<file path="src/rtl/banner_pkg.sv">
// ----------------------------------------------------------------------------
// banner_pkg
//
// Shared constants, FSM state type and a small helper for the banner scroller.
//
//   WORD_W  : banner ROM word width, one bit per banner column
//   ROWS    : ROM rows walked per frame (row index fits in ROW_W bits)
//   WIN_W   : visible window columns per presented row
//   ADDR_W  : banner ROM address width
//   ROW_W   : width of the row index presented to the LED row driver
//   OFS_W   : width of the scroll offset (covers 0..WORD_W-1)
//   state_t : sequencing FSM states
// ----------------------------------------------------------------------------
package banner_pkg;

    localparam int WORD_W = 70;
    localparam int ROWS   = 15;
    localparam int WIN_W  = 16;
    localparam int ADDR_W = 5;
    localparam int ROW_W  = 4;
    localparam int OFS_W  = 7;

    typedef enum logic [2:0] {
        S_IDLE    = 3'd0,
        S_ADDR    = 3'd1,
        S_WAIT    = 3'd2,
        S_CAPTURE = 3'd3,
        S_PRESENT = 3'd4,
        S_FRAME   = 3'd5
    } state_t;

    // Advance the scroll offset by one column, wrapping after the last
    // banner column back to column 0.
    function automatic logic [OFS_W-1:0] offset_step(
        input logic [OFS_W-1:0] ofs,
        input int               word_w
    );
        return (int'(ofs) == word_w - 1) ? '0 : ofs + 1'b1;
    endfunction

endpackage

</file>
<file path="src/rtl/banner_window_extract.sv">
// ----------------------------------------------------------------------------
// banner_window_extract
//
// Purely combinational window select. Picks WIN_W consecutive banner columns
// out of one ROM word, starting at i_offset and wrapping from the last column
// back to column 0.
//
// Column c of the banner is i_word[WORD_W-1-c] (column 0 is the MSB).
// Output bit o_window[WIN_W-1-k] carries column (i_offset + k) mod WORD_W,
// so o_window[WIN_W-1] is the leftmost visible column.
//
// Ports:
//   i_word   in  WORD_W  ROM word for the current row
//   i_offset in  OFS_W   scroll offset, 0..WORD_W-1
//   o_window out WIN_W   selected window bits
// ----------------------------------------------------------------------------
module banner_window_extract #(
    parameter int WORD_W = banner_pkg::WORD_W,
    parameter int WIN_W  = banner_pkg::WIN_W,
    parameter int OFS_W  = banner_pkg::OFS_W
) (
    input  logic [WORD_W-1:0] i_word,
    input  logic [OFS_W-1:0]  i_offset,
    output logic [WIN_W-1:0]  o_window
);

    // Column-ordered view of the word: w_cols[c] is banner column c.
    logic [WORD_W-1:0] w_cols;

    for (genvar c = 0; c < WORD_W; c++) begin : g_rev
        assign w_cols[c] = i_word[WORD_W-1-c];
    end

    // Offset is below WORD_W and k is below WIN_W <= WORD_W, so the sum is
    // below 2*WORD_W and a single compare/subtract replaces the modulo.
    for (genvar k = 0; k < WIN_W; k++) begin : g_win
        logic [OFS_W:0]   w_sum;
        logic [OFS_W-1:0] w_col;

        assign w_sum = {1'b0, i_offset} + (OFS_W+1)'(k);
        assign w_col = (w_sum >= (OFS_W+1)'(WORD_W))
                     ? OFS_W'(w_sum - (OFS_W+1)'(WORD_W))
                     : OFS_W'(w_sum);

        assign o_window[WIN_W-1-k] = w_cols[w_col];
    end

endmodule

</file>
<file path="src/rtl/banner_scroller.sv">
// ----------------------------------------------------------------------------
// banner_scroller
//
// Walks the banner glyph ROM row by row each frame, cuts a WIN_W-column
// window out of every row at the current scroll offset and hands each row to
// the LED row driver. The offset advances at most once per frame, and only
// between frames, so a frame never shows two different offsets.
//
// Ports:
//   clk        in  1       system clock
//   rst_n      in  1       asynchronous active-low reset
//   enable     in  1       run scroller; looked at only between frames
//   rom_addr   out ADDR_W  address to banner ROM (held outside ADDR)
//   rom_data   in  WORD_W  ROM word, valid the cycle after rom_addr
//   row_valid  out 1       row_pixels/row_idx valid
//   row_ready  in  1       row driver accepts row
//   row_idx    out ROW_W   row number of presented row
//   row_pixels out WIN_W   window bits, [WIN_W-1] = leftmost column
//   offset     out OFS_W   current scroll offset, 0..WORD_W-1
//   frame_done out 1       one-cycle pulse after the last row is accepted
//   dbg_state  out 3       current FSM state (state_t encoding)
//
// Row handshake: a row transfers on a clock edge where row_valid and
// row_ready are both high. Once row_valid rises, row_valid, row_idx and
// row_pixels hold steady until that transfer; row_valid falls the cycle
// after it. row_ready is ignored while row_valid is low.
//
// Per-row timing: ADDR (rom_addr presented) -> WAIT (ROM registers the
// address) -> CAPTURE (window latched) -> PRESENT (row_valid high).
// rom_addr is loaded on entry to ADDR so the ROM sees it during ADDR.
// ----------------------------------------------------------------------------
module banner_scroller #(
    parameter int ROWS     = banner_pkg::ROWS,
    parameter int WORD_W   = banner_pkg::WORD_W,
    parameter int WIN_W    = banner_pkg::WIN_W,
    parameter int STEP_DIV = 25_000_000
) (
    input  logic                          clk,
    input  logic                          rst_n,
    input  logic                          enable,
    output logic [banner_pkg::ADDR_W-1:0] rom_addr,
    input  logic [WORD_W-1:0]             rom_data,
    output logic                          row_valid,
    input  logic                          row_ready,
    output logic [banner_pkg::ROW_W-1:0]  row_idx,
    output logic [WIN_W-1:0]              row_pixels,
    output logic [banner_pkg::OFS_W-1:0]  offset,
    output logic                          frame_done,
    output logic [2:0]                    dbg_state
);

    import banner_pkg::state_t;
    import banner_pkg::S_IDLE;
    import banner_pkg::S_ADDR;
    import banner_pkg::S_WAIT;
    import banner_pkg::S_CAPTURE;
    import banner_pkg::S_PRESENT;
    import banner_pkg::S_FRAME;
    import banner_pkg::offset_step;

    localparam int ADDR_W = banner_pkg::ADDR_W;
    localparam int ROW_W  = banner_pkg::ROW_W;
    localparam int OFS_W  = banner_pkg::OFS_W;
    localparam int PS_W   = (STEP_DIV > 1) ? $clog2(STEP_DIV) : 1;

    // ------------------------------------------------------------------
    // Registers and their next-state values
    // ------------------------------------------------------------------
    state_t              r_state;
    state_t              w_state_nxt;
    logic [ROW_W-1:0]    r_row;
    logic [ROW_W-1:0]    w_row_nxt;
    logic [ADDR_W-1:0]   r_rom_addr;
    logic [ADDR_W-1:0]   w_rom_addr_nxt;
    logic                r_row_valid;
    logic                w_row_valid_nxt;
    logic [ROW_W-1:0]    r_row_idx;
    logic [ROW_W-1:0]    w_row_idx_nxt;
    logic [WIN_W-1:0]    r_row_pixels;
    logic [WIN_W-1:0]    w_row_pixels_nxt;
    logic [OFS_W-1:0]    r_offset;
    logic [OFS_W-1:0]    w_offset_nxt;
    logic                r_frame_done;
    logic                w_frame_done_nxt;

    logic [PS_W-1:0]     r_prescaler;
    logic                r_step_pending;
    logic                w_ps_wrap;
    logic                w_step_clr;

    logic [WIN_W-1:0]    w_window;

    // ------------------------------------------------------------------
    // Window extraction from the ROM word at the current offset
    // ------------------------------------------------------------------
    banner_window_extract #(
        .WORD_W (WORD_W),
        .WIN_W  (WIN_W),
        .OFS_W  (OFS_W)
    ) u_extract (
        .i_word   (rom_data),
        .i_offset (r_offset),
        .o_window (w_window)
    );

    // ------------------------------------------------------------------
    // Scroll prescaler: counts only while enabled. A wrap always wins over
    // the FRAME clear, so a wrap landing on the FRAME cycle is not lost;
    // several wraps inside one frame collapse into a single pending step.
    // ------------------------------------------------------------------
    assign w_ps_wrap = enable && (r_prescaler == PS_W'(STEP_DIV - 1));

    always_ff @(posedge clk or negedge rst_n) begin
        if (!rst_n) begin
            r_prescaler    <= '0;
            r_step_pending <= 1'b0;
        end else begin
            if (enable) begin
                r_prescaler <= w_ps_wrap ? '0 : r_prescaler + 1'b1;
            end
            if (w_ps_wrap) begin
                r_step_pending <= 1'b1;
            end else if (w_step_clr) begin
                r_step_pending <= 1'b0;
            end
        end
    end

    // ------------------------------------------------------------------
    // Sequencing FSM: state and datapath registers
    // ------------------------------------------------------------------
    always_ff @(posedge clk or negedge rst_n) begin
        if (!rst_n) begin
            r_state      <= S_IDLE;
            r_row        <= '0;
            r_rom_addr   <= '0;
            r_row_valid  <= 1'b0;
            r_row_idx    <= '0;
            r_row_pixels <= '0;
            r_offset     <= '0;
            r_frame_done <= 1'b0;
        end else begin
            r_state      <= w_state_nxt;
            r_row        <= w_row_nxt;
            r_rom_addr   <= w_rom_addr_nxt;
            r_row_valid  <= w_row_valid_nxt;
            r_row_idx    <= w_row_idx_nxt;
            r_row_pixels <= w_row_pixels_nxt;
            r_offset     <= w_offset_nxt;
            r_frame_done <= w_frame_done_nxt;
        end
    end

    // ------------------------------------------------------------------
    // Sequencing FSM: next state and register updates
    // ------------------------------------------------------------------
    always_comb begin
        w_state_nxt      = r_state;
        w_row_nxt        = r_row;
        w_rom_addr_nxt   = r_rom_addr;
        w_row_valid_nxt  = r_row_valid;
        w_row_idx_nxt    = r_row_idx;
        w_row_pixels_nxt = r_row_pixels;
        w_offset_nxt     = r_offset;
        w_frame_done_nxt = 1'b0;
        w_step_clr       = 1'b0;

        case (r_state)
            S_IDLE: begin
                if (enable) begin
                    w_state_nxt    = S_ADDR;
                    w_row_nxt      = '0;
                    w_rom_addr_nxt = '0;
                end
            end

            S_ADDR: begin
                w_state_nxt = S_WAIT;
            end

            S_WAIT: begin
                w_state_nxt = S_CAPTURE;
            end

            S_CAPTURE: begin
                w_row_pixels_nxt = w_window;
                w_row_idx_nxt    = r_row;
                w_row_valid_nxt  = 1'b1;
                w_state_nxt      = S_PRESENT;
            end

            S_PRESENT: begin
                if (row_ready) begin
                    w_row_valid_nxt = 1'b0;
                    if (r_row == ROW_W'(ROWS - 1)) begin
                        w_state_nxt      = S_FRAME;
                        w_frame_done_nxt = 1'b1;
                    end else begin
                        w_row_nxt      = r_row + 1'b1;
                        w_rom_addr_nxt = ADDR_W'(r_row) + 1'b1;
                        w_state_nxt    = S_ADDR;
                    end
                end
            end

            S_FRAME: begin
                // Offset changes only here, between the last row of one
                // frame and the first row of the next.
                if (r_step_pending) begin
                    w_offset_nxt = offset_step(r_offset, WORD_W);
                    w_step_clr   = 1'b1;
                end
                if (enable) begin
                    w_state_nxt    = S_ADDR;
                    w_row_nxt      = '0;
                    w_rom_addr_nxt = '0;
                end else begin
                    w_state_nxt = S_IDLE;
                end
            end

            default: begin
                w_state_nxt = S_IDLE;
            end
        endcase
    end

    // ------------------------------------------------------------------
    // Outputs
    // ------------------------------------------------------------------
    assign rom_addr   = r_rom_addr;
    assign row_valid  = r_row_valid;
    assign row_idx    = r_row_idx;
    assign row_pixels = r_row_pixels;
    assign offset     = r_offset;
    assign frame_done = r_frame_done;
    assign dbg_state  = r_state;

endmodule

</file>
<file path="config.mk">
export PLATFORM = asap7
export DESIGN_NAME = banner_scroller
export DESIGN_NICKNAME = d
export VERILOG_FILES = /design/src/rtl/banner_pkg.sv /design/src/rtl/banner_window_extract.sv /design/src/rtl/banner_scroller.sv
export SDC_FILE = /design/constraint.sdc
export NUM_CORES = 1
export LEC_CHECK = 0
export BUFFER_PORTS_ARGS = -buffer_cell BUFx2_ASAP7_75t_R
export CORE_MARGIN = 2
export CORE_UTILIZATION = 43
export CORNER = TC
export CTS_CLUSTER_SIZE = 40
export DETAILED_ROUTE_END_ITERATION = 12
export PLACE_DENSITY = 0.68
export SYNTH_ARGS = -nofsm -noshare
export SYNTH_HDL_FRONTEND = slang
export SYNTH_HIERARCHICAL = 1
export SYNTH_MINIMUM_KEEP_SIZE = 0
export SYNTH_SLANG_ARGS = --single-unit
</file>
<file path="constraint.sdc">
# times in ps, capacitances in fF
create_clock -name clk -period 601 [get_ports clk]
set_clock_uncertainty 5 [all_clocks]
set_input_delay 30.05 -clock clk [delete_from_list [all_inputs] [get_ports clk]]
set_output_delay 30.05 -clock clk [all_outputs]
set_load 5 [all_outputs]
</file>
==> results of run 1 <==
[layout make-up]
cell class	count	area, um2
well taps	160	4.666
inverters	74	3.397
multi-input cells	1568	166.6
tie cells	63	2.756
clock inverters	7	0.8894
repair buffers	156	12.38
clock buffers	9	1.575
fillers	2489	255.1
flip-flops and latches	63	23.88
[through the flow]
stage,total power [mW],instance area (um2),instances
finish,2.410,216.1,2100
global route,2.472,216.1,2100
CTS,2.372,216.1,2100
detailed placement,2.256,213.6,2083
global placement,2.236,213.6,2083
floorplan,2.003,209.0,1920
[synthesized netlist by cell type]
cell type	instances
DFFASRHQNx1	63
XOR2x2	15
BUFx3	34
BUFx2	105
AOI221x1	4
BUFx4f	3
INVx2	3
BUFx6f	10
MAJx2	2
AND2x2	198
OR2x2	74
OA31x2	9
OA22x2	1
OA33x2	10
NAND3x1	5
NOR2x1	61
AND4x1	27
TIEHIx1	1
AO22x1	5
OAI22x1	2
AOI22x1	3
AO32x1	15
AND5x1	4
NOR3x1	3
AO211x2	17
NAND2x1	135
AOI211x1	16
OR5x1	12
OA211x2	209
AO221x2	1
AOI21x1	64
XNOR2x2	65
AND3x1	50
AO21x1	201
AO33x2	2
OR3x1	167
INVx1	71
AO221x1	33
OR4x1	33
OA21x2	68
AO31x2	15
OAI21x1	42
[power groups by stage]
stage	clock network (mW)	registers [mW]	logic (mW)
6_report	0.115	0.200	2.10
5_1_grt	0.120	0.203	2.15
4_1_cts	0.116	0.200	2.06
3_5_place_dp	0	0.203	2.05
3_3_place_gp	0	0.202	2.03
2_1_floorplan	0	0.191	1.81
[kinds of logic after synthesis]
logic type,count (synthesis),synth area share (%)
flip-flops,63,11.58
buffers and inverters,226,7.621
adder cells (fa/ha/maj),2,0.1272
AO/OA/AOI/OAI,717,40.88
XOR/XNOR,80,6.221
AND/OR/NAND/NOR,769,33.55
other,1,0.02121
[flip-flops by register name (all words and copies together) (netlist names), 2 cells and up]
signal,flops
r_prescaler,25
r_row,3
row_idx,4
dbg_state,3
row_pixels,16
offset,7
rom_addr,2
[routing by layer]
layer,vias up,share of wire [%]
M1,6972,-
M2,10654,32
M3,2181,46
M4,233,19
M5,4,2.6
M6,0,0.057
M7,-,0
[worst paths after layout]
path                                  endpoint      startpoint
worst min-delay path              dbg_state[0]          enable
max in group asynchronous       row_pixels[11]           rst_n
min in group asynchronous       row_pixels[10]           rst_n
worst max-delay path             row_pixels[3]       offset[6]
worst max register to register   row_pixels[3]       offset[6]
worst min register to register  r_step_pending  r_step_pending
==> metrics.md, run 1 <==
| Metric | Value |
|---|---|
| Clock power share | around 4.8% |
| M4 WL | 1310 um |
| Clk Latency, worst-skew pair | around 54 ps |
| Via Count | ~20,000 |
| First-pass GRT wire length | 9935 um |
| Die area | about 670 um2 |
| DRC | 0 |
| CTS sink cnt | 63 |
| Post-layout util | 45.87% |
| Post-CTS Setup Bufs | 0 |
| Clock Root Buffer | BUFx8 |
| Hold-fix buffers, CTS | 1 |
| Max_slew headroom | 33.59% |
| Largest net degree at the start of global routing | between 70 and 80 |
| Seq pwr share | 8.3% |
| Outcome | finished clean |
| Number of global-route vias before repair | roughly 17,000 |
| Combinational group share of total power | ~87% |
| CTS Buf Count | 9 |
| Hold WC Path Type | in -> reg |
| GR Util M2 | 27.70% |
| Post-CTS resize count | 0 |
| DRT iter0 DRCs | about 840 |
| Final Max Slew Viols | 0 |
| Worst EP arrival | 610 ps |
| PwrDens | 11,150 mW/mm2 |
| Max Fclk | ~1800 MHz |
| Drt pass-1 iters | 5 |
| Max Buffers Root-to-Sink | 2 |
| Via/cell ratio | 9.545 |
| WP depth | 11 |
| Commonest non-fill, non-tap cell in the layout | OA211x2 |
| Row cnt | 80 |
| Crit Path Category | reg -> reg |
| Initial Utilization | 43.77% |
| Maximum VDD drop | 4620 uV |
| M3 usage | 22.81% |
| Layout cell share with drive strength beyond 1 | between 40% and 50% |
| Routed wire per std cell | ~3.3 um |
| Slowest stage cell, crit path | AND3x1 |
| CP top delay family | simple AND/OR/NAND/NOR gates |
| Final net count | 2,009 |
| Place WS | slightly above 50 ps |
| Commonest cells after routing, fill and taps aside | OA211x2 (209), AO21x1 (201), AND2x2 (198), OR3x1 (167), NAND2x1 (135) |
| Antenna-violating nets left | 0 |
| Sw Share | between 50 and 60% |
| M2 WL | 2250 um |
| Port bufs | 110 |
| Leading area contributor after synthesis | OA211x2 |
| Worst Path Required | 644 ps |
| Post-synthesis cell type count | 42 |
| Post-synth top area share | approximately an eighth |
| GRT overflow | 0 |
| Post-Syn Area per Cell | 0.1110 um2 |
| Die width | roughly 26 um |
| GRT M4 Usage | 4.739% |
| Final HPWL from detailed placement | 5117 um |
| Final worst slack | 33.39 ps |
| Crit-path cells | INVx2 > AO31x2 > AND3x1 > NOR2x1 > OA211x2 > OR3x1 > AND3x1 > OR3x1 > AO31x2 > AND2x2 > AO21x1 |
| Crit. End Element | register |
| Switching pwr | 1.209 mW |
| Final wirelength | approximately 7000 um |
| Hold Fails Final Rpt | 0 |
| Gate Count Post-Synth | 1,858 |
| Worst-path fanout max | 18 |
| Hold depth | 2 |
| Hold WS | 4.804 ps |
| Max Cap Viol | 0 |
| M3 Wirelength | ~3200 um |
| Global Route Usage Sum | 11.72% |
| Synth warn | 33 |
| Mapped cell area | 206.2 um2 |
| Largest cells by area after synthesis | OA211x2 (12%), DFFASRHQNx1 (12%), AO21x1 (8.5%), AND2x2 (8.4%), OR3x1 (7.1%) |
| Post-synthesis sequential area ratio | 11.58% |
| Most Crowded Layer GR | M2 |
| H-tree depth | 3 |
| WP buf/inv | 1 |
| Core Region | 471.2 um2 |
| Chip height | 25.90 um |
| R2R Setup Slk | 33 ps |
| Worst slew pin tran | 212.5 ps |
| RSZ-0062 raised after global routing | no |
| P&R area growth vs syn | 4.800% |
| Tcrit/Tclk final | 94.44% |
| TritonCTS clock tree | done |
| Final Wtd Congestion | 0.6447 |
| Worst reg-to-reg path cell count | 11 |
| Startpoint types | register |
| Crit-path max cell delay | 83 ps |
| Internal | 1.202 mW |
| P_leak | roughly 190 nW |
| Setup TNS | 0 ps |
| # setup viols final | 0 |
| Synthesis-stage register bit count | 63 |
| Final min period | 567.6 ps |
| Number of diodes | 0 |
| Io pins | 111 |
| Reg clk slew, reported paths | 16 ps |
Power figures use the tool's default switching activity.
==> run 2, diff against run 1 <==
--- a/config.mk
+++ b/config.mk
@@ -11,7 +11,7 @@
 export CORNER = TC
 export CTS_CLUSTER_SIZE = 40
 export DETAILED_ROUTE_END_ITERATION = 12
-export PLACE_DENSITY = 0.68
+export PLACE_DENSITY = 0.59
 export SYNTH_ARGS = -nofsm -noshare
 export SYNTH_HDL_FRONTEND = slang
 export SYNTH_HIERARCHICAL = 1
==> run 2 against run 1 <==
Net effect: routed wire length grew 3.8%; clock power about the same; global-route usage grew 0.52 points; final cell count increased by 0.24%; critical endpoint is now row_pixels[6]; largest power group unchanged; highest routed layer unchanged.
==> metrics.md, run 2 (synthesis results as in run 1) <==
| Metric | Value |
|---|---|
| Max Cap Viol | 0 (unchanged) |
| Outcome | finished clean |
| Port bufs | 110 (unchanged) |
| Worst reg-to-reg path cell count | 12 (+1) |
| Final HPWL from detailed placement | 5282 um (+3.2%) |
| Post-CTS resize count | 0 (unchanged) |
| Internal | 1.206 mW (+0.37%) |
| Combinational group share of total power | 87.0% (about the same) |
| H-tree depth | 3 (unchanged) |
| Worst slew pin tran | 223.6 ps (+11.08 ps) |
| Post-Place Cell Area | 214.2 um2 (+0.29%) |
| Commonest non-fill, non-tap cell in the layout | OA211x2 |
| Max Buffers Root-to-Sink | 2 (unchanged) |
| Via/cell ratio | 9.433 (-1.2%) |
| Crit-path cells | INVx2 > INVx2 > NAND2x1 > OAI21x1 > BUFx3 > NAND2x1 > AO31x2 > OA211x2 > AO31x2 > OA211x2 > AND2x2 > AO21x1 |
| Most flops, register | r_prescaler |
| Setup TNS | 0 ps (unchanged) |
| Hold WC Path Type | in -> reg |
| Max Fclk | 1795 MHz (+1.9%) |
| P_leak | 191.6 nW (+0.90%) |
| WP buf/inv | 3 (+2) |
| Layout cell share with drive strength beyond 1 | 44.88% (+0.14 points) |
| Crit Path Category | reg -> reg |
| Clk Latency, worst-skew pair | 55 ps (about the same) |
| GRT overflow | 0 (unchanged) |
| Chip height | 25.90 um (unchanged) |
| # setup viols final | 0 (unchanged) |
| Commonest cells after routing, fill and taps aside | OA211x2 (209), AO21x1 (201), AND2x2 (198), OR3x1 (167), NAND2x1 (135) |
| Final Max Slew Viols | 0 (unchanged) |
| Clock power share | 4.8% (about the same) |
| Routed wire per std cell | 3.437 um (+3.5%) |
| Crit. End Element | register |
| First-pass GRT wire length | 10,260 um (+3.2%) |
| Tcrit/Tclk final | 92.70% (-1.7 points) |
| Number of diodes | 0 (unchanged) |
| Final min period | 557.1 ps (-10.48 ps) |
| PwrDens | 11,150 mW/mm2 (about the same) |
| RSZ-0062 raised after global routing | no |
| Initial Utilization | 43.77% (unchanged) |
| DRC | 0 (unchanged) |
| DRT iter0 DRCs | 788 (-6.5%) |
| Drt pass-1 iters | 4 (-1) |
| Final wirelength | 7234 um (+3.8%) |
| Final Wtd Congestion | 0.6322 (-1.9%) |
| Post-Layout Cell Count | 2,105 (+0.24%) |
| CTS sink cnt | 63 (unchanged) |
| Die width | 25.90 um (unchanged) |
| Hold depth | 2 (unchanged) |
| Antenna-violating nets left | 0 (unchanged) |
| CP top delay family | compound AO/OA/AOI/OAI gates |
| Clock Root Buffer | BUFx8 |
| Io pins | 111 (unchanged) |
| Post-CTS Setup Bufs | 0 (unchanged) |
| Max reg flops | 25 (unchanged) |
| Die area | 670.8 um2 (unchanged) |
| CTS Buf Count | 9 (unchanged) |
| Worst EP arrival | 589 ps (-21 ps) |
| Max_slew headroom | 30.12% (-3.5 points) |
| Final net count | 2,014 (+0.25%) |
| Startpoint types | register |
| Power Total | 2.415 mW (+0.19%) |
| WP depth | 12 (+1) |
| Global Route Usage Sum | 12.25% (+0.52 points) |
| Number of global-route vias before repair | 16,224 (-1.8%) |
| Largest net degree at the start of global routing | 74 (+2.8%) |
| Sw Share | 50.06% (-0.087 points) |
| Reg clk slew, reported paths | 16 ps (about the same) |
| Row cnt | 80 (unchanged) |
| Filler cell count | 2,589 (+4.0%) |
| Final instance area | 216.6 um2 (+0.20%) |
| Worst Path Required | 633 ps (-11 ps) |
| TritonCTS clock tree | done |
| Worst-path fanout max | 27 (+9) |
| Hold Fails Final Rpt | 0 (unchanged) |
| Switching pwr | 1.209 mW (about the same) |
| Seq pwr share | 8.3% (about the same) |
| Hold-fix buffers, CTS | 1 (unchanged) |
| P&R area growth vs syn | 5.012% |
| Crit-path max cell delay | 71 ps (-12 ps) |
| Core Region | 471.2 um2 (unchanged) |
| Maximum VDD drop | 5409 uV (+17%) |
| Placed cells | 2,088 (+0.24%) |
| Via Count | 19,857 (-0.93%) |
| Slowest stage cell, crit path | DFFASRHQNx1 |
[run 2: cell types whose count changed in the layout (fill, tap and decap cells not counted)]
| cell | previous run | this run |
|---|---|---|
| BUFx10 | 0 | 2 |
| BUFx8 | 9 | 10 |
| BUFx3 | 39 | 43 |
| INVx3 | 2 | 3 |
| BUFx6f | 6 | 5 |
| INVx5 | 2 | 1 |
| CKINVDCx5p33 | 1 | 0 |
[run 2: area by class of cell]
class	instances	area (um2)	area share, %
Clock buffer	10	1.750	0.8078
Inverter	74	3.397	1.568
Tie cell	63	2.756	1.272
Tap cell	160	4.666	2.154
Timing Repair Buffer	161	12.99	5.998
Sequential cell	63	23.88	11.03
Multi-Input combinational cell	1568	166.6	76.92
Clock inverter	6	0.5395	0.2491
[run 2: worst paths after layout]
| kind | slack, ps | to | start |
|---|---|---|---|
| hold reg to reg | 56 | r_step_pending | r_step_pending |
| setup reg to reg | 44 | row_pixels[6] | offset[2] |
| setup / recovery | 44 | row_pixels[6] | offset[2] |
| hold / removal | 5 | dbg_state[0] | enable |
| max in group asynchronous | 522 | dbg_state[0] | rst_n |
| min in group asynchronous | 8 | row_pixels[8] | rst_n |
[run 2: power groups by stage]
stage / Combinational [mW] / Clock [mW] / Sequential (mW)
finish: 2.10 / 0.115 / 0.200
CTS: 2.07 / 0.118 / 0.200
floorplan: 1.81 / 0 / 0.191
global route: 2.16 / 0.122 / 0.203
detailed placement: 2.07 / 0 / 0.202
global placement: 2.05 / 0 / 0.202
[run 2: worst reg2reg max path, delay by kind of cell, from the launching register on]
family          cells  stage delay [ps]
compound gates      6              189
buf+inv             3              175
simple gates        3               98
flops               1               71
[run 2: per-stage QoR]
step | setup WS, ps | hold slack, ps | utilization (%)
4_1_cts | 60.00 | 1.752 | 45.96
5_1_grt | 33.01 | 2.774 | 45.96
6_report | 43.87 | 5.157 | 45.96
3_5_place_dp | 59.93 | 55.72 | 45.46
2_1_floorplan | 112.0 | 3.887 | -
3_3_place_gp | 73.89 | 55.02 | 45.46
[run 2: per-layer routing]
metal | track usage (%) | wire length, um | vias up
M1 | - | - | 6982
M2 | 29.01 | 2533 | 10851
M3 | 23.57 | 3354 | 1880
M4 | 5.464 | 1218 | 138
M5 | 1.591 | 122 | 6
M6 | 0 | 5 | 0
M7 | 0 | 0 | -
==> run 3, diff against run 2 <==
--- a/config.mk
+++ b/config.mk
@@ -14,6 +14,4 @@
 export PLACE_DENSITY = 0.59
 export SYNTH_ARGS = -nofsm -noshare
 export SYNTH_HDL_FRONTEND = slang
-export SYNTH_HIERARCHICAL = 1
-export SYNTH_MINIMUM_KEEP_SIZE = 0
 export SYNTH_SLANG_ARGS = --single-unit
==> run 3 against run 2 <==
Net effect: critical path depth shrank 2; routed wire length shrank 7.0%; fmax grew 3.2%; largest power group unchanged; area after synthesis shrank 6.7%; count of clock-buffer cells in the layout grew 1; global-route usage shrank 0.24 points; setup slack gained 17 ps; via count shrank 4.2%.
==> metrics.md, run 3 <==
| Metric | Value |
|---|---|
| Via/cell ratio | 9.340 (-0.98%) |
| RSZ-0062 raised after global routing | no |
| Primary FF master, synth | DFFASRHQNx1 |
| Final net count | 1,951 (-3.1%) |
| DRT iter0 DRCs | 747 (-5.2%) |
| Final instance area | 203.8 um2 (-5.9%) |
| TritonCTS clock tree | done |
| Final HPWL from detailed placement | 4930 um (-6.7%) |
| Crit Path Category | reg -> reg |
| Hold WS | 8.492 ps (+3.335 ps) |
| Reg clk slew, reported paths | 27 ps (+11 ps) |
| Max_slew headroom | 32.26% (+2.1 points) |
| Post-synth top area share | 13.27% (+1.5 points) |
| Core Region | 437.8 um2 (-7.1%) |
| Chip height | 25.16 um (-2.9%) |
| Largest net degree at the start of global routing | 79 (+6.8%) |
| Final wirelength | 6727 um (-7.0%) |
| Largest cells by area after synthesis | OA211x2 (13%), DFFASRHQNx1 (12%), AO21x1 (12%), OR3x1 (6.5%), AND2x2 (6.3%) |
| PwrDens | 12,500 mW/mm2 (+12%) |
| Setup TNS | 0 ps (unchanged) |
| Outcome | finished clean |
| H-tree depth | 3 (unchanged) |
| Post-synthesis cell type count | 44 (+4.8%) |
| Worst Path Required | 662 ps (+29 ps) |
| # setup viols final | 0 (unchanged) |
| DR top layer | M7 |
| Port bufs | 110 (unchanged) |
| Io pins | 111 (unchanged) |
| DRC | 0 (unchanged) |
| Die area | 632.8 um2 (-5.7%) |
| Clk Latency, worst-skew pair | 69 ps (+14 ps) |
| Leading area contributor after synthesis | OA211x2 |
| Number of diodes | 0 (unchanged) |
| M2 WL | 2311 um (-8.8%) |
| Mapped cell area | 192.5 um2 (-6.7%) |
| Max Buffers Root-to-Sink | 2 (unchanged) |
| Worst EP arrival | 601 ps (+11 ps) |
| Tcrit/Tclk final | 89.79% (-2.9 points) |
| P&R area growth vs syn | 5.863% |
| Routed wire per std cell | 3.304 um (-3.9%) |
| Row cnt | 77 (-3.8%) |
| Layout cell share with drive strength beyond 1 | 41.60% (-3.3 points) |
| Max Cap Viol | 0 (unchanged) |
| Hold-fix buffers, CTS | 8 (+7) |
| Max reg flops | 25 (unchanged) |
| Global Route Usage Sum | 12.01% (-0.24 points) |
| Most common cell in the netlist | AO21x1 |
| Synth warn | 1 (-97%) |
| Filler cell count | 2,398 (-7.4%) |
| First-pass GRT wire length | 9561 um (-6.8%) |
| Place WS | 70.64 ps (+10.71 ps) |
| Post-CTS Setup Bufs | 0 (unchanged) |
| Via Count | 19,017 (-4.2%) |
| Post-synthesis sequential area ratio | 12.41% (+0.83 points) |
| Most flops, register | r_prescaler |
| Most frequent cells after synthesis | AO21x1 (256), OA211x2 (219), OR3x1 (142) |
| Initial Utilization | 43.96% (+0.19 points) |
| M4 WL | 815 um (-33%) |
| Final min period | 539.6 ps (-17.50 ps) |
| Gate Count Post-Synth | 1,785 (-3.9%) |
| CTS sink cnt | 63 (unchanged) |
| Worst-path fanout max | 19 (-30%) |
| Final Max Slew Viols | 0 (unchanged) |
| Drt pass-1 iters | 4 (unchanged) |
| GRT overflow | 0 (unchanged) |
| Post-Syn Area per Cell | 0.1078 um2 (-2.9%) |
| CTS Buf Count | 9 (unchanged) |
| Final worst slack | 61.37 ps (+17.50 ps) |
| Max Fclk | 1853 MHz (+3.2%) |
| FFs w/ async S/R, synth | 100.0% (unchanged) |
| Maximum VDD drop | 3899 uV (-28%) |
| Clock Root Buffer | BUFx4 |
| Crit. End Element | register |
| Post-CTS resize count | 0 (unchanged) |
| Worst slew pin tran | 216.8 ps (-6.820 ps) |
| Number of global-route vias before repair | 15,885 (-2.1%) |
| Commonest cells after routing, fill and taps aside | AO21x1 (256), OA211x2 (219), OR3x1 (142), AND2x2 (138), BUFx2 (119) |
| Final Wtd Congestion | 0.6274 (-0.76%) |
| Die width | 25.16 um (-2.9%) |
| Hold WC Path Type | in -> async |
| Hold Fails Final Rpt | 0 (unchanged) |
| Startpoint types | register |
| Antenna-violating nets left | 0 (unchanged) |
| M3 Wirelength | 3296 um (-1.7%) |
| P_leak | 175.5 nW (-8.4%) |
| Power Total | 2.546 mW (+5.4%) |
| Synthesis-stage register bit count | 63 (unchanged) |
| Post-Place Cell Area | 201.3 um2 (-6.0%) |
| Commonest non-fill, non-tap cell in the layout | AO21x1 |
-- run 3: path summary, 6_finish.rpt --
check / start / endpoint / slack (ps) / depth (start not counted)
hold / removal: rst_n / row_pixels[8] / 8 / 4
setup reg to reg: offset[5] / row_pixels[5] / 61 / 10
setup / recovery: offset[5] / row_pixels[5] / 61 / 10
max in group asynchronous: rst_n / offset[0] / 518 / 4
min in group clk: row_ready / dbg_state[2] / 18 / 5
hold reg to reg: rom_addr[4] / rom_addr[4] / 51 / 1
-- run 3: worst max-delay path, stage by stage (launching register included) --
cell	delay, ps
DFFASRHQNx1	97
BUFx6f	38
OA31x2	51
AND3x1	74
NOR2x1	84
OA211x2	57
AO21x1	23
OR4x1	35
AO21x1	22
OA21x2	17
OA21x2	23
-- run 3: layout make-up --
class	instances	area (um2)	area share, %
Clock buffer	11	1.327	0.6512
Clock inverter	5	0.4666	0.2290
Inverter	83	3.703	1.818
Multi-Input combinational cell	1500	154.7	75.91
Sequential cell	63	23.88	11.72
Tap cell	154	4.491	2.204
Tie cell	63	2.756	1.352
Timing Repair Buffer	157	12.47	6.118
-- run 3: kinds of logic (layout without fill, tap and decap cells) --
group,count (synthesis),count (layout),synth area share (%)
AOI/OAI and AO/OA,744,744,42.40
and+or+nand+nor,684,684,31.97
buffers and inverters,221,256,7.212
xor gates and xnor gates,71,71,5.924
DFF,63,63,12.41
adders and majority gates,1,1,0.06818
other,1,63,0.02273
-- run 3: per-stage QoR --
| stage | util (%) | std cells |
|---|---|---|
| 6_report | 46.54 | 2036 |
| 5_1_grt | 46.54 | 2036 |
| 4_1_cts | 46.52 | 2035 |
| 3_5_place_dp | 45.98 | 2011 |
| 3_3_place_gp | 45.98 | 2011 |
| 2_1_floorplan | - | 1847 |
-- run 3: routing by layer --
metal | global-route usage [%] | vias up
M4 | 3.548 | 243
M6 | 0 | 4
M7 | 0.07898 | -
M1 | - | 6710
M3 | 24.76 | 1636
M2 | 26.57 | 10416
M5 | 3.184 | 8
-- run 3: power breakdown --
group          switching, mW  leakage [nW]  total, mW  internal (mW)
combinational           1.19           163       2.24           1.05
clock                 0.0578          2.25      0.103         0.0454
sequential            0.0388          10.7      0.206          0.167
